File: src/rtl/cpu_pkg.sv
// Shared definitions for the fetch-side control path: JumpOP encodings,
// the PC sequencer state enum, default vectors and a saturating increment.
package cpu_pkg;

    typedef enum logic [1:0] {
        JOP_SEQ = 2'b00,
        JOP_BR  = 2'b01,
        JOP_REG = 2'b10,
        JOP_ABS = 2'b11
    } jump_op_e;

    typedef enum logic [1:0] {
        ST_BOOT = 2'b00,
        ST_RUN  = 2'b01,
        ST_HALT = 2'b10
    } seq_state_e;

    localparam logic [31:0] DEF_RESET_VECTOR = 32'h0000_0000;
    localparam logic [31:0] DEF_TRAP_VECTOR  = 32'h0000_0080;

    // Counters stick at all-ones rather than wrapping back to zero.
    function automatic logic [31:0] sat_inc32(input logic [31:0] value);
        return (&value) ? value : value + 32'd1;
    endfunction

endpackage

File: src/rtl/pc_next_calc.sv
// Purely combinational next-PC selection for one instruction, plus the
// branch-taken indication and a misaligned-target flag.
module pc_next_calc
    import cpu_pkg::*;
#(
    parameter int PC_W = 32
) (
    input  logic [PC_W-1:0] pc_i,
    input  logic [1:0]      jump_op_i,
    input  logic            zero_i,
    input  logic            branch_ne_i,
    input  logic [15:0]     imm16_i,
    input  logic [25:0]     target26_i,
    input  logic [PC_W-1:0] rs_data_i,
    output logic [PC_W-1:0] pc4_o,
    output logic [PC_W-1:0] next_pc_o,
    output logic            taken_o,
    output logic            misalign_o
);

    logic [PC_W-1:0] br_off;
    logic [PC_W-1:0] abs_tgt;

    // Sequential address, branch offset in bytes and absolute jump target.
    always_comb begin
        pc4_o   = pc_i + PC_W'(4);
        br_off  = {{(PC_W-18){imm16_i[15]}}, imm16_i, 2'b00};
        abs_tgt = {pc4_o[PC_W-1:28], target26_i, 2'b00};
    end

    // Select the candidate next PC from the jump code; beq/bne share one path.
    always_comb begin
        taken_o   = 1'b0;
        next_pc_o = pc4_o;
        case (jump_op_e'(jump_op_i))
            JOP_SEQ: next_pc_o = pc4_o;
            JOP_BR: begin
                taken_o   = zero_i ^ branch_ne_i;
                next_pc_o = taken_o ? (pc4_o + br_off) : pc4_o;
            end
            JOP_REG: next_pc_o = rs_data_i;
            JOP_ABS: next_pc_o = abs_tgt;
            default: next_pc_o = pc4_o;
        endcase
    end

    // Only a register jump can actually produce a non-word address.
    always_comb begin
        misalign_o = |next_pc_o[1:0];
    end

endmodule

File: src/rtl/pc_sequencer.sv
// Program counter owner for the single-cycle CPU: drives the instruction
// memory address with a valid/ready handshake and supplies the link address.
// Optional statistics counters are built when PC_SEQ_STATS_EN is defined.
//
// state   | meaning
// --------+-------------------------------------------------------------
// ST_BOOT | first cycle after reset, no fetch request issued
// ST_RUN  | fetch request at PC; PC advances when accepted and not stalled
// ST_HALT | fetching stopped, PC frozen; left only through reset
module pc_sequencer
    import cpu_pkg::*;
#(
    parameter int              PC_W         = 32,
    parameter logic [PC_W-1:0] RESET_VECTOR = PC_W'(DEF_RESET_VECTOR),
    parameter logic [PC_W-1:0] TRAP_VECTOR  = PC_W'(DEF_TRAP_VECTOR)
) (
    input  logic            clk,
    input  logic            rst,
    input  logic [1:0]      jump_op,
    input  logic            zero,
    input  logic            branch_ne,
    input  logic [15:0]     imm16,
    input  logic [25:0]     target26,
    input  logic [PC_W-1:0] rs_data,
    input  logic            stall,
    input  logic            halt,
    input  logic            imem_ready,
    output logic [PC_W-1:0] imem_addr,
    output logic            imem_valid,
    output logic [PC_W-1:0] link_addr,
    output logic            misalign,
`ifdef PC_SEQ_STATS_EN
    output logic [31:0]     taken_cnt,
    output logic [31:0]     redirect_cnt,
`endif
    output logic            halted
);

    seq_state_e      state_q, state_d;
    logic [PC_W-1:0] pc_q, pc_d;
    logic            misalign_q, misalign_d;

    logic [PC_W-1:0] pc4;
    logic [PC_W-1:0] cand_pc;
    logic            br_taken;
    logic            cand_misalign;
    logic            accept;

    pc_next_calc #(
        .PC_W (PC_W)
    ) u_next (
        .pc_i        (pc_q),
        .jump_op_i   (jump_op),
        .zero_i      (zero),
        .branch_ne_i (branch_ne),
        .imm16_i     (imm16),
        .target26_i  (target26),
        .rs_data_i   (rs_data),
        .pc4_o       (pc4),
        .next_pc_o   (cand_pc),
        .taken_o     (br_taken),
        .misalign_o  (cand_misalign)
    );

    // A fetch is consumed only while running, accepted by memory and not stalled.
    always_comb begin
        accept = (state_q == ST_RUN) && imem_ready && !stall;
    end

    // Next state, next PC and trap pulse; halt lets a same-cycle advance land first.
    always_comb begin
        state_d    = state_q;
        pc_d       = pc_q;
        misalign_d = 1'b0;
        case (state_q)
            ST_BOOT: begin
                state_d = halt ? ST_HALT : ST_RUN;
            end
            ST_RUN: begin
                if (accept) begin
                    pc_d       = cand_misalign ? TRAP_VECTOR : cand_pc;
                    misalign_d = cand_misalign;
                end
                if (halt) begin
                    state_d = ST_HALT;
                end
            end
            ST_HALT: begin
                state_d = ST_HALT;
            end
            default: begin
                state_d = ST_BOOT;
            end
        endcase
    end

    // State, PC and trap pulse registers; reset also kills a pending pulse.
    always_ff @(posedge clk or negedge rst) begin
        if (!rst) begin
            state_q    <= ST_BOOT;
            pc_q       <= RESET_VECTOR;
            misalign_q <= 1'b0;
        end else begin
            state_q    <= state_d;
            pc_q       <= pc_d;
            misalign_q <= misalign_d;
        end
    end

    // Fetch interface and status outputs.
    always_comb begin
        imem_addr  = pc_q;
        imem_valid = (state_q == ST_RUN);
        link_addr  = pc4;
        misalign   = misalign_q;
        halted     = (state_q == ST_HALT);
    end

`ifdef PC_SEQ_STATS_EN
    logic [31:0] taken_cnt_q;
    logic [31:0] redirect_cnt_q;
    logic        redirect_ev;

    // Register and absolute jumps always redirect; a trap comes from a register jump.
    always_comb begin
        redirect_ev = accept && ((jump_op_e'(jump_op) == JOP_REG) ||
                                 (jump_op_e'(jump_op) == JOP_ABS) ||
                                 cand_misalign);
    end

    // Saturating event counters, cleared only by reset.
    always_ff @(posedge clk or negedge rst) begin
        if (!rst) begin
            taken_cnt_q    <= '0;
            redirect_cnt_q <= '0;
        end else begin
            if (accept && br_taken) begin
                taken_cnt_q <= sat_inc32(taken_cnt_q);
            end
            if (redirect_ev) begin
                redirect_cnt_q <= sat_inc32(redirect_cnt_q);
            end
        end
    end

    assign taken_cnt    = taken_cnt_q;
    assign redirect_cnt = redirect_cnt_q;
`else
    logic stats_unused;
    assign stats_unused = br_taken;
`endif

endmodule

File: config.mk
export PLATFORM = asap7
export DESIGN_NAME = pc_sequencer
export DESIGN_NICKNAME = d
export VERILOG_FILES = /design/src/rtl/cpu_pkg.sv /design/src/rtl/pc_next_calc.sv /design/src/rtl/pc_sequencer.sv
export SDC_FILE = /design/constraint.sdc
export NUM_CORES = 1
export LEC_CHECK = 0
export BUFFER_PORTS_ARGS = -buffer_cell BUFx2_ASAP7_75t_R
export CAP_MARGIN = 30
export CORE_MARGIN = 1
export CORE_UTILIZATION = 55
export CORNER = BC
export CTS_CLUSTER_SIZE = 16
export DETAILED_ROUTE_END_ITERATION = 16
export HOLD_SLACK_MARGIN = 5.0
export PLACE_DENSITY = 0.81
export REMOVE_ABC_BUFFERS = 1
export SYNTH_ARGS = -nofsm -noshare
export SYNTH_HDL_FRONTEND = slang
export SYNTH_SLANG_ARGS = --single-unit
File: constraint.sdc
# times in ps, capacitances in fF
create_clock -name clk -period 420 [get_ports clk]
set_input_delay 21 -clock clk [delete_from_list [all_inputs] [get_ports clk]]
set_output_delay 21 -clock clk [all_outputs]
set_load 5 [all_outputs]
=== Yosys cells after proc, flatten, opt, wreduce, memory -nomap -nowiden ===
Index checks and enable logic that the tools add are counted.

* Flip-flop bits (word level): 35
* Input port bits: 83
* Output and inout port bits: 67
* Logic and storage cells: 27

* Add/subtract/negate cells: 2
* Eq/ne operators: 6
* Mux-type cells: 8
* Bitwise operators: 1
* Reduce and logical (&&, ||, !) cells: 7

{| class="wikitable"
|+ Operators with widths
! cell !! count
|-
| 32-bit one-hot mux with 4 select lines || 1
|-
| 32-bit 2-to-1 mux || 2
|-
| 32-bit by 3-bit adder with 32-bit output, second input constant || 1
|-
| 32-bit adder || 1
|-
| 2-bit equality test, second input constant || 3
|-
| 2-bit one-hot mux with 3 select lines || 1
|-
| 2-bit by 1-bit equality test with 1-bit output, second input constant || 2
|-
| 2-bit logical NOT || 2
|-
| 2-bit 2-to-1 mux || 2
|-
| 1-bit logical AND || 2
|-
| 1-bit 2-to-1 mux || 2
|-
| 2-bit inequality test, second input constant || 1
|-
| 2-bit AND reduction || 1
|-
| 2-bit OR reduction || 1
|-
| 1-bit logical NOT || 1
|-
| 1-bit bitwise XOR || 1
|}

=== Longest topological paths before layout ===
* Word-level depth: 7
* Mapped depth: 16
* Gate-level depth less buffers: 15

=== Cells and area by module ===
Synthesis repeated with hierarchy kept, for this count alone.

* Cells, all modules: 758
* Area, all modules: 85.526 µm²

{| class="wikitable"
|+ Modules (own cells, without submodules)
! module !! instances !! cells an instance !! area an instance (µm²) !! sequential area each (µm²)
|-
| pc_next_calc || 1 || 605 || 62.913 || 0.000
|-
| pc_sequencer || 1 || 153 || 22.614 || 13.268
|}

=== Worst setup path before layout ===
No wires, ideal clock.

* Kind: register to register
* Start point: register pc_q[2], in the netlist imem_addr[2]
* End point: register pc_q[23], in the netlist imem_addr[23]
* Library setup time: 5.9 ps
* Arrival time: 428.1 ps
* Data required time: 414.1 ps
* Slack: -14.0 ps
* Cell stages (with the launch flop): 17
* Path buffers: 1
* Period minus slack after synthesis: 434.0 ps
* Cell sequence: DFFASRHQNx1 -> BUFx2 -> XOR2x2 -> FAx1 -> INVx1 -> FAx1 -> AO221x1 -> AO22x1 -> AO211x2 -> AO21x1 -> AND2x2 -> OA21x2 -> OA21x2 -> XNOR2x2 -> NAND2x1 -> XNOR2x2 -> AO222x2

* Longest elaborated chain between the ends: 5

{| class="wikitable"
|+ Ends and longest elaborated chain
! element !! RTL line !! RTL
|-
| from (decl) || pc_sequencer.sv:40 || <nowiki>logic [PC_W-1:0] pc_q, pc_d;</nowiki>
|-
| from (signal assigned) || pc_sequencer.sv:105 || <nowiki>pc_q <= pc_d;</nowiki>
|-
| 32-bit by 3-bit adder with 32-bit output || pc_next_calc.sv:26 || <nowiki>pc4_o = pc_i + PC_W'(4);</nowiki>
|-
| net link_addr[3] || pc_sequencer.sv:30 || <nowiki>output logic [PC_W-1:0] link_addr,</nowiki>
|-
| 32-bit adder || pc_next_calc.sv:39 || <nowiki>next_pc_o = taken_o ? (pc4_o + br_off) : pc4_o;</nowiki>
|-
| 32-bit 2-to-1 mux || pc_next_calc.sv:39 ||
|-
| 32-bit one-hot mux with 4 select lines || pc_next_calc.sv:35 || <nowiki>case (jump_op_e'(jump_op_i))</nowiki>
|-
| 32-bit 2-to-1 mux || pc_sequencer.sv:81 || <nowiki>pc_d = cand_misalign ? TRAP_VECTOR : cand_pc;</nowiki>
|}

The timed path passes the listed nets, and every way through them passes these cells.
A chain may end at the register's enable or synchronous reset.

=== Worst setup path in the final report ===
* Start point: register pc_q[2], in the netlist imem_addr[2]
* End point: register pc_q[25], in the netlist imem_addr[25]

* Longest elaborated chain between the ends: 5

{| class="wikitable"
|+ Ends and longest elaborated chain
! element !! RTL line
|-
| 32-bit by 3-bit adder with 32-bit output (*) || pc_next_calc.sv:26
|-
| 32-bit adder || pc_next_calc.sv:39
|-
| 32-bit 2-to-1 mux || pc_next_calc.sv:39
|-
| 32-bit one-hot mux with 4 select lines (*) || pc_next_calc.sv:35
|-
| 32-bit 2-to-1 mux (*) || pc_sequencer.sv:81
|}

Every way passes the cells marked *; elsewhere a longest branch is shown, timed or not.

==> results.json <==
{
  "overflow": 0,
  "min_period_over_period_pct": 95.06,
  "wl_per_cell_um": 2.284,
  "clk-insertion-delay-late_ps": 44,
  "reg2reg_depth": 15,
  "hpwlAfterDp_mm": 1.761,
  "rr_endpoint": "imem_addr[25]",
  "rows": 46,
  "synth-seq-cells": 33,
  "critPathTopFamily": "simple AND/OR/NAND/NOR gates",
  "routabilityCongestion": 0.5839,
  "async_flop_share_pct": 100.0,
  "ys_types": 53,
  "yosysWarnings": 1,
  "setup_viol": 0,
  "pin_count": 150,
  "status": "completed",
  "synthToLayoutAreaGrowth_pct": 15.29,
  "synthTopCellsByCount": "INVx1, XNOR2x2, AO21x1, AND2x2, BUFx2",
  "rsz0062_at_grt": "no",
  "skew_ps": 2.976,
  "wirelength_mm": 2.302,
  "diodes": 0,
  "routed-wl-m3_mm": 1.136,
  "cp.required_ps": 459,
  "cts_root_buf": "BUFx4",
  "r2r_start": "imem_addr[2]",
  "drive_gt1_share_pct": 47.60,
  "powerDensity_nw_per_um2": 17630,
  "cts_tree": "done",
  "setup_tns_ps": 0,
  "die_h_um": 14.65,
  "first_iter_violations": 199,
  "cp_max_fo": 10,
  "yosysMostFrequentCell": "INVx1",
  "drt-pass1-iter-count": 4,
  "htreeDepth": 2,
  "cp_common_cell": "XNOR2x2",
  "core_area_um2": 156.3,
  "syn_area_um2": 88.01,
  "relSlewSlack_pct": 58.62,
  "avgViaCountPerCell": 7.816,
  "worstPathArrival_ps": 438,
  "slowest_stage": "OR3x1",
  "synthCells": 755,
  "finalCriticalPeriod_ps": 399.3,
  "netlist.area_leader.share_pct": 14.21,
  "critical_path.max_stage_delay_ps": 45,
  "path_cells": "BUFx6f, OR4x2, OR3x1, BUFx3, OR3x1, XNOR2x2, INVx3, AND3x1, OAI21x1, OR4x1, AND2x2, XNOR2x2, NAND2x1, XNOR2x2, AO222x2",
  "globalRouteTotalUtil_pct": 12.94,
  "hold_violations": 0,
  "reg2reg_setup_slack_ps": 21,
  "final_nets": 1000,
  "worstHoldPathType": "primary input to async pin",
  "synth_top_cells_by_area": "DFFASRHQNx1, XNOR2x2, AO21x1",
  "avgSynthCellArea_um2": 0.1166,
  "dieArea_um2": 214.6,
  "numClockSinks": 33,
  "worst_pin_slew_ps": 132.4,
  "vias": 7879,
  "numCtsBuffers": 5,
  "cts_resized": 0,
  "wl_m2_um": 753,
  "worst-path-buf-inv": 3,
  "worstSetupStartpointType": "flop",
  "place_area_um2": 100.2,
  "fmax_ghz": 2.505,
  "die_x_um": 14.65,
  "grt_first_pass_wirelength_mm": 3.560,
  "slew_violations": 0,
  "port-buffer-count": 145,
  "synth_ff_type": "DFFASRHQNx1",
  "ant_nets": 0,
  "cap_violations": 0,
  "start_util_pct": 56.32,
  "synth-seq-area-share_pct": 14.21,
  "grt_max_degree": 40,
  "clockBufferDepth": 2,
  "drcViolationCount": 0,
  "end_kind": "flop",
  "final_core_utilization_pct": 64.93,
  "grt_pass1_vias": 7187,
  "cellLeakagePower_nw": 61.98,
  "clkTransAtPathRegs_ps": 19,
  "synth_top_cell_by_area": "DFFASRHQNx1",
  "route.m4.wl_um": 336,
  "final_area_um2": 101.5,
  "critical_path_class": "flop to flop",
  "ir_drop_uv": 3509
}
flip-flops by register name, summed over array words and instances (netlist names):
name,count
misalign,1
state_q,2
imem_addr,30
routing by layer:
metal  vias up  share of wire, %  track usage [%]
M7           -                 0                0
M6           0             0.043                0
M5           2               3.2            2.463
M4          85                15            4.299
M3         683                49            27.11
M2        4143                33            28.71
M1        2966                 -                -
stage by stage:
step	hold slack (ps)	worst slack (ps)	instances	power, mW
final	6.737	20.73	1008	1.789
after CTS	8.452	9.234	1006	1.777
after global placement	28.19	17.61	994	1.681
after detailed placement	28.98	12.96	994	1.689
after floorplan	4.097	-20.60	729	1.403
after global routing	8.800	12.13	1008	1.846
area by class of cell:
cell class	instances	area, um^2
tie cells	37	1.618
flip-flops and latches	33	12.51
inverters	78	3.499
multi-input cells	581	66.78
well taps	92	2.683
repair buffers	179	13.60
fillers	909	54.81
clock inverters	3	0.2624
clock buffers	5	0.5103
worst register-to-register path, delay by kind of cell, from the launching register on:
family | cells | stage delay (ps)
AOI/OAI and AO/OA | 2 | 38
and+or+nand+nor | 7 | 182
xor gates and xnor gates | 3 | 68
buffers and inverters | 3 | 61
DFF | 1 | 44
where the power goes:
part | switching [mW] | leakage (nW) | total (mW) | internal [mW]
sequential | 0.0586 | 3.65 | 0.236 | 0.178
combinational | 0.772 | 57.8 | 1.47 | 0.695
clock | 0.0525 | 0.576 | 0.0858 | 0.0333
worst max path at each step:
stage | startpoint | endpoint | slack (ps) | cells after the start
after floorplan | imem_addr[2] | imem_addr[25] | -21 | 13
after global placement | imem_addr[2] | imem_addr[23] | 18 | 15
after detailed placement | imem_addr[2] | imem_addr[23] | 13 | 15
after CTS | imem_addr[2] | imem_addr[23] | 9 | 15
after global routing | imem_addr[2] | imem_addr[23] | 12 | 16
final | imem_addr[2] | imem_addr[25] | 21 | 15
placed cells by master (no fill, tap or decap), types with 14 or more instances in the layout:
master	instances
AND3x1	33
NAND2x1	34
AND2x2	52
OA211x2	23
OR3x1	32
DFFASRHQNx1	33
OAI21x1	16
OA21x2	43
AO21x1	61
AO22x1	23
AOI21x1	14
OR2x2	19
XNOR2x2	62
INVx1	74
BUFx3	28
OR4x1	21
TIEHIx1	33
BUFx2	149
NOR2x1	31
timing repair:
item	4_1_cts	5_1_grt
endpoints found under the setup margin	0	1
setup buffers	0	2
hold endpoints to repair	35	0
hold buffers	4	0
cell families (layout without fill, tap and decap cells):
logic type,Yosys count,count (layout),synth area share (%)
XOR/XNOR,76,76,13.92
other,2,37,0.09940
AO/OA/AOI/OAI,243,243,33.20
flip-flops,33,33,14.21
AND/OR/NAND/NOR,257,257,27.85
adder cells (fa/ha/maj),5,5,0.9112
buffers and inverters,139,265,9.808
Power figures use the tool's default switching activity.
